===== src/rtl/rand_pkg.sv =====
// Shared constants, FSM state encoding and the clog2 helper for the bounded random sampler.
package rand_pkg;

  localparam int RAND_W        = 13;
  localparam int DEF_RANGE     = 10;
  localparam int DEF_MAX_TRIES = 8;

  typedef enum logic [1:0] {
    ST_IDLE   = 2'd0,
    ST_SAMPLE = 2'd1,
    ST_HOLD   = 2'd2
  } state_t;

  function automatic int clog2(input int v);
    int r;
    r = 0;
    for (int i = 0; i < 31; i++) begin
      if ((1 << i) < v) r = i + 1;
    end
    return r;
  endfunction

endpackage


===== src/rtl/rand_range_check.sv =====
// Combinational range test of a K-bit candidate against RANGE, plus the folded fallback symbol.
// Zero latency; no flow control.
module rand_range_check
  import rand_pkg::*;
#(
  parameter int RANGE = DEF_RANGE,
  parameter int K     = clog2(DEF_RANGE)
) (
  input  logic [K-1:0] candidate,
  output logic         in_range,
  output logic [K-1:0] fallback
);

  // One extra bit so RANGE == 2^K still compares correctly.
  localparam logic [K:0] RANGE_W = (K + 1)'(RANGE);

  assign in_range = ({1'b0, candidate} < RANGE_W);

  // candidate >= RANGE and candidate < 2*RANGE, so the K-bit modular difference is exact.
  assign fallback = candidate - RANGE_W[K-1:0];

endmodule


===== src/rtl/rand_range_sampler.sv =====
// Rejection sampler: maps rand_in onto 0..RANGE-1, folding into range after MAX_TRIES rejections.
// Latency 1+r cycles from req; the symbol is held until out_ready, and requests arriving while busy are counted and dropped.
module rand_range_sampler
  import rand_pkg::*;
#(
  parameter int RANGE     = DEF_RANGE,
  parameter int MAX_TRIES = DEF_MAX_TRIES,
  localparam int K        = clog2(RANGE)
) (
  input  logic              clk,
  input  logic              reset,
  input  logic [RAND_W-1:0] rand_in,
  input  logic              req,
  input  logic              out_ready,
  output logic              out_valid,
  output logic [K-1:0]      out_value,
  output logic              out_fallback,
  output logic              busy,
  output logic [7:0]        drop_cnt
);

  localparam logic [3:0] LAST_TRY = 4'(MAX_TRIES - 1);

  state_t       state, state_nxt;
  logic [3:0]   tries, tries_nxt;
  logic         valid_nxt, fallback_nxt;
  logic [K-1:0] value_nxt;
  logic [7:0]   drop_nxt;
  logic         in_range;
  logic [K-1:0] fold_value;
  logic         unused_rand;

  assign unused_rand = ^rand_in[RAND_W-1:K];

  rand_range_check #(
    .RANGE (RANGE),
    .K     (K)
  ) u_check (
    .candidate (rand_in[K-1:0]),
    .in_range  (in_range),
    .fallback  (fold_value)
  );

  always_comb begin
    state_nxt    = state;
    tries_nxt    = tries;
    valid_nxt    = out_valid;
    value_nxt    = out_value;
    fallback_nxt = out_fallback;
    drop_nxt     = drop_cnt;

    if (req && (state != ST_IDLE) && (drop_cnt != 8'hFF)) drop_nxt = drop_cnt + 8'd1;

    case (state)
      ST_IDLE: begin
        if (req) begin
          state_nxt = ST_SAMPLE;
          tries_nxt = 4'd0;
        end
      end
      ST_SAMPLE: begin
        if (in_range) begin
          value_nxt    = rand_in[K-1:0];
          fallback_nxt = 1'b0;
          valid_nxt    = 1'b1;
          state_nxt    = ST_HOLD;
        end else if (tries == LAST_TRY) begin
          value_nxt    = fold_value;
          fallback_nxt = 1'b1;
          valid_nxt    = 1'b1;
          state_nxt    = ST_HOLD;
        end else begin
          tries_nxt = tries + 4'd1;
        end
      end
      ST_HOLD: begin
        if (out_ready) begin
          valid_nxt = 1'b0;
          state_nxt = ST_IDLE;
        end
      end
      default: state_nxt = ST_IDLE;
    endcase
  end

  always_ff @(posedge clk) begin
    if (reset) begin
      state        <= ST_IDLE;
      tries        <= 4'd0;
      out_valid    <= 1'b0;
      out_value    <= '0;
      out_fallback <= 1'b0;
      drop_cnt     <= 8'd0;
    end else begin
      state        <= state_nxt;
      tries        <= tries_nxt;
      out_valid    <= valid_nxt;
      out_value    <= value_nxt;
      out_fallback <= fallback_nxt;
      drop_cnt     <= drop_nxt;
    end
  end

  assign busy = (state != ST_IDLE);

endmodule


===== config.mk =====
export PLATFORM = ihp-sg13g2
export DESIGN_NAME = rand_range_sampler
export DESIGN_NICKNAME = d
export VERILOG_FILES = /design/src/rtl/rand_pkg.sv /design/src/rtl/rand_range_check.sv /design/src/rtl/rand_range_sampler.sv
export SDC_FILE = /design/constraint.sdc
export NUM_CORES = 1
export LEC_CHECK = 0
export BUFFER_PORTS_ARGS = -buffer_cell sg13g2_buf_2
export CORE_MARGIN = 20
export CORE_UTILIZATION = 45
export CTS_CLUSTER_DIAMETER = 60
export DETAILED_ROUTE_END_ITERATION = 10
export PLACE_DENSITY = 0.78
export REMOVE_ABC_BUFFERS = 1
export SYNTH_ARGS = -nofsm -noshare
export SYNTH_HDL_FRONTEND = slang
export SYNTH_HIERARCHICAL = 1
export SYNTH_SLANG_ARGS = --single-unit
export TNS_END_PERCENT = 5

===== constraint.sdc =====
create_clock -name clk -period 1.02 [get_ports clk]
set_input_delay 0.204 -clock clk [delete_from_list [all_inputs] [get_ports clk]]
set_output_delay 0.204 -clock clk [all_outputs]
set_load 0.02 [all_outputs]

==> results.json, run 1 <==
{
  "outcome": "finished clean",
  "cts.sinks": 20,
  "core-area_um2": 4010,
  "postSynthCellCount": 127,
  "rsz0062_at_grt": "true",
  "drive_gt1_share_pct": 24.2,
  "synth_area_leaders": "dfrbpq_1 (49%), a21oi_1 (6.4%), nor3_1 (6.4%), o21ai_1 (5.4%), nor4_1 (4.4%)",
  "fanout_violations": 0,
  "cts-hold-fix-buffers": 0,
  "skew_ps": 12.6,
  "synth_largest_area_cell": "dfrbpq_1",
  "fin_worst_hold_slack_ps": 141,
  "dp.cells": 179,
  "fmax_mhz": 1010,
  "cts-root-buf": "buf_2",
  "n_fill_cell": 214,
  "required_ps": 1100,
  "crit_path_end_kind": "register",
  "synthFlopType": "dfrbpq_1",
  "dieHeight_um": 107,
  "ir_worst_vdd_mv": 3.57,
  "grt_usage_pct": 5.33,
  "cp_slowest_cell": "o21ai_1",
  "crit_family": "compound AO/OA/AOI/OAI gates",
  "htree_levels": 2,
  "io_pins": 32,
  "layout_commonest_cell": "buf_2",
  "grt_pass1_vias": 1039,
  "reg2reg_depth": 5,
  "path_depth": 5,
  "port_buffers": 22,
  "intPower_mw": 1.24,
  "p_leak_nw": 103,
  "ant_nets": 0,
  "drc": 0,
  "syn2layout_area_growth_pct": 25.4,
  "slew_viol_final": 0,
  "antenna_cells": 0,
  "seq_area_frac_synth_pct": 49.0,
  "cp.arrival_ps": 1080,
  "syn_area_um2": 2000,
  "drt_iter0_markers": 144,
  "synth-seq-cells": 20,
  "yosysTopAreaCellShare_pct": 49.0,
  "seqPwrFrac_pct": 72.2,
  "slowest_delay_ps": 250,
  "total_power_mw": 1.52,
  "synth_cell_types": 30,
  "core.rowCount": 16,
  "start_util_pct": 49.9,
  "critPathLaunchType": "register",
  "cts_buffer_depth": 2,
  "hold_viol_final": 0,
  "die_area_um2": 11400,
  "period_share_pct": 97.4,
  "path_class": "reg -> reg",
  "drt-total-wl_mm": 4.03,
  "fin_nets": 205,
  "slew_headroom_pct": 88.6,
  "setup_viol": 0,
  "maxCapViolations": 0,
  "avgViaCountPerCell": 5.99,
  "tap_cells": 0,
  "swShare_pct": 18.3,
  "path_cells": "o21ai_1 -> nor2_2 -> buf_1 -> o21ai_1 -> a21oi_1",
  "clk_latency_ps": 210,
  "clkTransAtPathRegs_ps": 70,
  "hp-class": "in -> reg",
  "cts_tree": "done",
  "p_comb_share_pct": 9.9,
  "cpMostUsedCell": "o21ai_1",
  "die_w_um": 107,
  "syn_avg_cell_area_um2": 15.7,
  "place_congestion": 0.500,
  "switchingPower_mw": 0.278,
  "via_count": 1115,
  "path_max_fanout": 6,
  "finalCriticalPeriod_ps": 994,
  "antenna_found_initial": 0,
  "path_buf_inv": 1,
  "stdcell_count": 186,
  "final_cell_mix": "buf_2 (31), tiehi (20), dfrbpq_1 (15), a21oi_1 (14), nor3_1 (14)",
  "overflow": 0,
  "pwr-share-clk_pct": 17.9,
  "grt_pass1_wl_mm": 6.24,
  "wl_per_cell_um": 21.7,
  "dr.pass1.iters": 4,
  "hpwl_mm": 3.12,
  "power_density_nw_per_um2": 605,
  "yosys_warnings": 4,
  "min_path_cells": 2,
  "numCtsBuffers": 5,
  "grt_max_degree": 9,
  "tightestPinTransition_ps": 287
}
## stage by stage
stage,worst slack (ps),setup TNS [ps],util (%),cell area (um^2)
finish,26.4,0,62.6,2510
global route,-46.8,-100,62.6,2510
CTS,0.651,0,61.2,2450
detailed placement,-34.9,-87.9,60.1,2410
global placement,-21.8,-26.7,60.1,2410
floorplan,-161,-378,-,2090
## per-layer routing
metal | routed length (um) | vias to the layer above | GRT usage [%]
Metal4 | 278 | 0 | 0.701
Metal1 | - | 570 | -
Metal5 | 0 | - | 0
Metal3 | 1680 | 52 | 7.37
Metal2 | 2070 | 493 | 14.2
## cell families after synthesis
group | after synthesis | share of synthesized area (%)
other cells | 1 | 0.363
mux | 1 | 0.907
flops | 20 | 49.0
compound gates | 29 | 13.7
simple gates | 59 | 29.8
xor+xnor | 1 | 0.726
buf+inv | 16 | 5.54
## worst register-to-register path: stages, from the launching register on
cell	delay (ps)
dfrbpq_2	210
o21ai_1	250
nor2_2	140
buf_1	110
o21ai_1	110
a21oi_1	50
## sequential cells by signal (all words and copies together), names as in the netlist
name,flops
out_value,4
out_valid,1
state,2
tries,4
drop_cnt,8
out_fallback,1
## synthesized netlist by cell type (2+ instances only)
cell and count:
o21ai_1 12, nor3_1 14, nor2b_1 5, nor2_1 3, nand2_1 6, nand3_1 4, inv_1 12, and4_1 4
a21oi_1 14, buf_1 3, nand4_1 2, nand2b_1 2, and2_1 3, dfrbpq_1 20, nor4_1 8
## final cells by class
type                    instances  area (um^2)  share of cell area [%]
multi-input cells              90          933                    37.2
flip-flops and latches         20          989                    39.4
inverters                      12         65.3                    2.60
repair buffers                 39          330                    13.2
tie cells                      20          145                    5.79
clock buffers                   5         45.4                    1.81
## power groups by stage
stage | clock (mW) | combinational (mW) | sequential [mW]
floorplan | 0 | 0.0691 | 1.12
global placement | 0 | 0.139 | 1.11
detailed placement | 0 | 0.145 | 1.11
CTS | 0.274 | 0.145 | 1.09
global route | 0.305 | 0.166 | 1.09
finish | 0.271 | 0.151 | 1.10
## final timing paths
path,slack (ps),from,endpoint
max,30,state[0],drop_cnt[4]
min,140,reset,drop_cnt[7]
max reg2reg,30,state[0],drop_cnt[4]
min reg2reg,290,out_fallback,out_fallback
## timing repair
item,CTS,global route
setup buffers,0,2
endpoints found under the setup margin,0,8
gates resized for setup,0,10
No activity file was read; power rests on OpenSTA's default activity.
==> run 2: changes to the inputs <==
--- a/config.mk
+++ b/config.mk
@@ -6,6 +6,7 @@
 export NUM_CORES = 1
 export LEC_CHECK = 0
 export BUFFER_PORTS_ARGS = -buffer_cell sg13g2_buf_2
+export CAP_MARGIN = 20
 export CORE_MARGIN = 20
 export CORE_UTILIZATION = 45
 export CTS_CLUSTER_DIAMETER = 60
==> constraint.sdc (replaced) <==
create_clock -name clk -period 0.99 [get_ports clk]
set_input_delay 0.198 -clock clk [delete_from_list [all_inputs] [get_ports clk]]
set_output_delay 0.198 -clock clk [all_outputs]
set_load 0.02 [all_outputs]
==> run 2 against run 1 <==
Effect of this change: clock skew is 1.7 ps lower; clock-buffer cell count unchanged; largest cell class unchanged; clock power rose by 2%.
==> results.json, run 2 (same netlist as run 1, synthesis figures left out) <==
{
  "outcome": "finished clean",
  "ir_worst_vdd_mv": 4.41,
  "drt_iter0_markers": 41,
  "p_leak_nw": 102,
  "syn2layout_area_growth_pct": 25.8,
  "cts-root-buf": "buf_2",
  "die_w_um": 107,
  "cts.sinks": 20,
  "slew_viol_final": 0,
  "path_buf_inv": 1,
  "htree_levels": 2,
  "slowest_delay_ps": 210,
  "path_max_fanout": 6,
  "io_pins": 32,
  "period_share_pct": 94.3,
  "required_ps": 1060,
  "drc": 0,
  "tightestPinTransition_ps": 281,
  "drt-total-wl_mm": 3.81,
  "rsz0062_at_grt": "true",
  "wl_metal4_um": 77,
  "final_cell_mix": "buf_2 (31), tiehi (20), dfrbpq_1 (19), buf_1 (18)",
  "clkTransAtPathRegs_ps": 70,
  "finalCriticalPeriod_ps": 934,
  "hpwl_mm": 3.00,
  "place_congestion": 0.500,
  "grt_max_degree": 9,
  "via_count": 1071,
  "power_density_nw_per_um2": 619,
  "ant_nets": 0,
  "skew_ps": 10.8,
  "wl_metal2_mm": 2.11,
  "cp_slowest_cell": "dfrbpq_1",
  "slew_headroom_pct": 88.8,
  "critPathLaunchType": "register",
  "fin_nets": 210,
  "path_cells": "nand4_1 -> buf_2 -> nor2_2 -> nand3_1 -> a221oi_1",
  "wl_per_cell_um": 19.9,
  "hp-class": "in -> reg",
  "die_area_um2": 11400,
  "start_util_pct": 49.9,
  "core.rowCount": 16,
  "tap_cells": 0,
  "wl_metal3_mm": 1.63,
  "cts-hold-fix-buffers": 0,
  "layout_commonest_cell": "buf_2",
  "hold_viol_final": 0,
  "cts_tree": "done",
  "stdcell_count": 191,
  "path_class": "reg -> reg",
  "total_power_mw": 1.56,
  "avgViaCountPerCell": 5.61,
  "cts_buffer_depth": 2,
  "crit_path_end_kind": "register",
  "grt_usage_pct": 5.11,
  "dieHeight_um": 107,
  "setup_viol": 0,
  "dp.cells": 182,
  "cp.arrival_ps": 1000,
  "utilization_pct": 62.8,
  "largest_register_ffs": 8,
  "overflow": 0,
  "dr.pass1.iters": 4,
  "clk_latency_ps": 200,
  "fanout_violations": 0,
  "core-area_um2": 4010,
  "regMostFlops": "drop_cnt",
  "port_buffers": 22,
  "crit_family": "simple AND/OR/NAND/NOR gates",
  "grt_pass1_wl_mm": 6.22,
  "antenna_found_initial": 0,
  "numCtsBuffers": 5,
  "place_ws_ps": -7.13,
  "maxCapViolations": 0,
  "fin_area_um2": 2510,
  "dpl_cell_area_um2": 2430,
  "antenna_cells": 0,
  "reg_top3": "drop_cnt: 8 flops, out_value: 4 flops, tries: 4 flops",
  "drive_gt1_share_pct": 20.4,
  "grt_pass1_vias": 1061,
  "dr.max_layer_used": "Metal4",
  "fmax_mhz": 1070,
  "fin_ws_ps": 56.0,
  "n_fill_cell": 221
}
-- run 2: layout make-up --
type                    count  area (um^2)  area share, %
flip-flops and latches     20          982           39.0
multi-input cells          90          911           36.2
repair buffers             44          367           14.6
tie cells                  20          145           5.77
inverters                  12         65.3           2.60
clock buffers               5         45.4           1.80
-- run 2: metal layers --
layer / vias to the layer above / global-route usage, %
Metal3: 22 / 7.67
Metal1: 582 / -
Metal2: 467 / 13.5
Metal5: - / 0
Metal4: 0 / 0
-- run 2: worst register-to-register path, stage delays in order, from the launching register on --
cell and delay, ps:
dfrbpq_1 210, nand4_1 130, buf_2 110, nor2_2 110, nand3_1 110, a221oi_1 150
-- run 2: where the power goes --
group	internal, mW	switching (mW)
sequential	1.12	0.0119
combinational	0.0582	0.0938
clock	0.101	0.175
total	1.28	0.281
-- run 2: final timing paths --
kind,start,to,slack [ps],cells past startpoint
worst min-delay path,reset,state[1],170,2
worst max register to register,drop_cnt[0],drop_cnt[6],60,5
worst min register to register,out_fallback,out_fallback,300,2
worst max-delay path,drop_cnt[0],drop_cnt[6],60,5
-- run 2: timing repair --
| action | in CTS | in global routing |
|---|---|---|
| resized for setup | 0 | 3 |
| hold endpoints to repair | 0 | 0 |
| setup buffers | 0 | 4 |
| endpoints found under the setup margin | 0 | 9 |
-- run 2: stage by stage --
stage	TNS [ps]	hold WS, ps
detailed placement	-7.13	288
global placement	0	283
CTS	0	161
global route	-50.3	152
finish	0	175
floorplan	-561	251
==> run 3: changes to the inputs <==
--- a/config.mk
+++ b/config.mk
@@ -5,8 +5,8 @@
 export SDC_FILE = /design/constraint.sdc
 export NUM_CORES = 1
 export LEC_CHECK = 0
+export ABC_AREA = 1
 export BUFFER_PORTS_ARGS = -buffer_cell sg13g2_buf_2
-export CAP_MARGIN = 20
 export CORE_MARGIN = 20
 export CORE_UTILIZATION = 45
 export CTS_CLUSTER_DIAMETER = 60
==> run 3 against run 2 <==
Effect of this change: fmax is 4.7% lower; global-route usage is 0.25 points lower; via count is 7.8% lower; final area is 0.58% lower; flip-flop and latch count stayed put; hold slack worse by 14 ps; clock-buffer cell count stayed put; clock power is 5% lower; core utilization is 0.093 points higher; wire length is 4.9% lower; critical path type unchanged; critical endpoint is now drop_cnt[2]; largest power group unchanged.
==> results.json, run 3 <==
{
  "path_class": "reg -> reg",
  "antenna_cells": 0,
  "setup_viol": 0,
  "overflow": 0,
  "syn_avg_cell_area_um2": 14.7,
  "cp_slowest_cell": "dfrbpq_1",
  "hp-class": "in -> reg",
  "rsz0062_at_grt": "true",
  "core-area_um2": 3980,
  "core.rowCount": 16,
  "fin_nets": 213,
  "metal3_usage_pct": 6.52,
  "grt_pass1_vias": 941,
  "skew_ps": 4.45,
  "fin_worst_hold_slack_ps": 160,
  "total_power_mw": 1.56,
  "via_count": 987,
  "slew_viol_final": 0,
  "grt_usage_pct": 4.86,
  "fmax_mhz": 1020,
  "path_max_fanout": 6,
  "synth_area_leaders": "dfrbpq_1 (50%), a21oi_1 (8.7%), nor2_1 (6.6%), nand2_1 (5.9%), inv_1 (4.4%)",
  "synth-seq-cells": 20,
  "clkTransAtPathRegs_ps": 60,
  "cts-hold-fix-buffers": 0,
  "path_cells": "inv_2 -> nor3_2 -> nand4_1 -> buf_2 -> nand2_2 -> nand2_1 -> a21oi_1",
  "finalCriticalPeriod_ps": 980,
  "seq_area_frac_synth_pct": 49.6,
  "cts_buffer_depth": 2,
  "cts.sinks": 20,
  "start_util_pct": 49.7,
  "required_ps": 1060,
  "outcome": "finished clean",
  "hold_viol_final": 0,
  "grt_pass1_wl_mm": 5.74,
  "regMostFlops": "drop_cnt",
  "synth_largest_area_cell": "dfrbpq_1",
  "reg_top3": "drop_cnt: 8 flops, out_value: 4 flops, tries: 4 flops",
  "clk_latency_ps": 190,
  "die_area_um2": 11300,
  "top_usage_layer": "Metal2",
  "gr-usage-metal4_pct": 0,
  "stdcell_count": 194,
  "tightestPinTransition_ps": 192,
  "maxCapViolations": 0,
  "dieHeight_um": 106,
  "place_congestion": 0.477,
  "fanout_violations": 0,
  "slowest_delay_ps": 200,
  "slew_headroom_pct": 92.3,
  "cp.arrival_ps": 1050,
  "wl_per_cell_um": 18.7,
  "ir_worst_vdd_mv": 3.89,
  "cts_tree": "done",
  "yosysTopAreaCellShare_pct": 49.6,
  "layout_commonest_cell": "buf_2",
  "postSynthCellCount": 134,
  "die_w_um": 106,
  "regArea_um2": 989,
  "largest_register_ffs": 8,
  "synth_cell_types": 21,
  "multi_input_area_um2": 865,
  "drc": 0,
  "synth.top_cells.by_count": "dfrbpq_1 (20), a21oi_1 (19), nor2_1 (18), inv_1 (16), nand2_1 (16)",
  "tap_cells": 0,
  "n_fill_cell": 216,
  "drive_gt1_share_pct": 28.9,
  "io_pins": 32,
  "yosys_warnings": 4,
  "drt_iter0_markers": 51,
  "drt-total-wl_mm": 3.63,
  "port_buffers": 22,
  "ant_nets": 0,
  "p_leak_nw": 102,
  "syn2layout_area_growth_pct": 26.5,
  "final_cell_mix": "buf_2 (29), tiehi (20), a21oi_1 (16), buf_1 (16)",
  "avgViaCountPerCell": 5.09,
  "antenna_found_initial": 0,
  "synthFlopType": "dfrbpq_1",
  "crit_path_end_kind": "register",
  "period_share_pct": 99.0,
  "htree_levels": 2,
  "yosysMostFrequentCell": "dfrbpq_1",
  "dp.cells": 179,
  "power_density_nw_per_um2": 626,
  "metal2_usage_pct": 13.9,
  "cts-root-buf": "buf_2",
  "numCtsBuffers": 5,
  "syn_area_um2": 1980,
  "hpwl_mm": 2.84,
  "dr.pass1.iters": 4,
  "grt_max_degree": 9,
  "critPathLaunchType": "register"
}
==> run 3: what timing repair did <==
| item | CTS | global route |
|---|---|---|
| gates resized for setup | 4 | 13 |
| setup buffers | 9 | 2 |
| endpoints found under the setup margin | 9 | 16 |
| pin swaps | 2 | 4 |
| cloned | 0 | 0 |
==> run 3: layer usage <==
layer / wire length, um / part of all wire [%]
Metal2: 2190 / 60
Metal5: 0 / 0
Metal4: 129 / 3.6
Metal3: 1310 / 36
==> run 3: final cells by class <==
class | instances | area share [%]
Inverter | 17 | 3.92
Tie cell | 20 | 5.81
Multi-Input combinational cell | 91 | 34.6
Timing Repair Buffer | 41 | 14.3
Clock buffer | 5 | 1.81
Sequential cell | 20 | 39.6
==> run 3: logic make-up after synthesis <==
logic type	Yosys count	share of synthesized area [%]
AO/OA/AOI/OAI	23	10.6
buffers and inverters	22	8.17
other	1	0.367
flip-flops	20	49.6
AND/OR/NAND/NOR	63	27.6
XOR/XNOR	5	3.67
==> run 3: worst paths after layout <==
check	startpoint	end	slack, ps	cells past startpoint
setup / recovery	drop_cnt[3]	drop_cnt[2]	10	7
hold / removal	reset	out_value[3]	160	2
setup reg to reg	drop_cnt[3]	drop_cnt[2]	10	7
hold reg to reg	out_fallback	out_fallback	300	2
==> run 3: metrics by stage <==
stage	setup TNS, ps	cell area, um^2	utilization (%)	setup WS [ps]
floorplan	-493	2050	-	-77.7
global placement	0	2330	58.6	22.1
detailed placement	-131	2330	58.6	-42.2
CTS	-31.4	2450	61.7	-17.0
global route	-327	2500	62.9	-64.4
finish	0	2500	62.9	10.3
==> run 3: report_power, final <==
group          switching [mW]  internal [mW]  total, mW
combinational           0.102         0.0647      0.167
clock                   0.162          0.100      0.263
sequential             0.0102           1.13       1.14
==> run 3: critical path, delay by kind of cell (launching register included) <==
kind / cells / cell delay [ps]
AO/OA/AOI/OAI: 1 / 70
buffers and inverters: 2 / 190
flip-flops: 1 / 200
AND/OR/NAND/NOR: 4 / 410
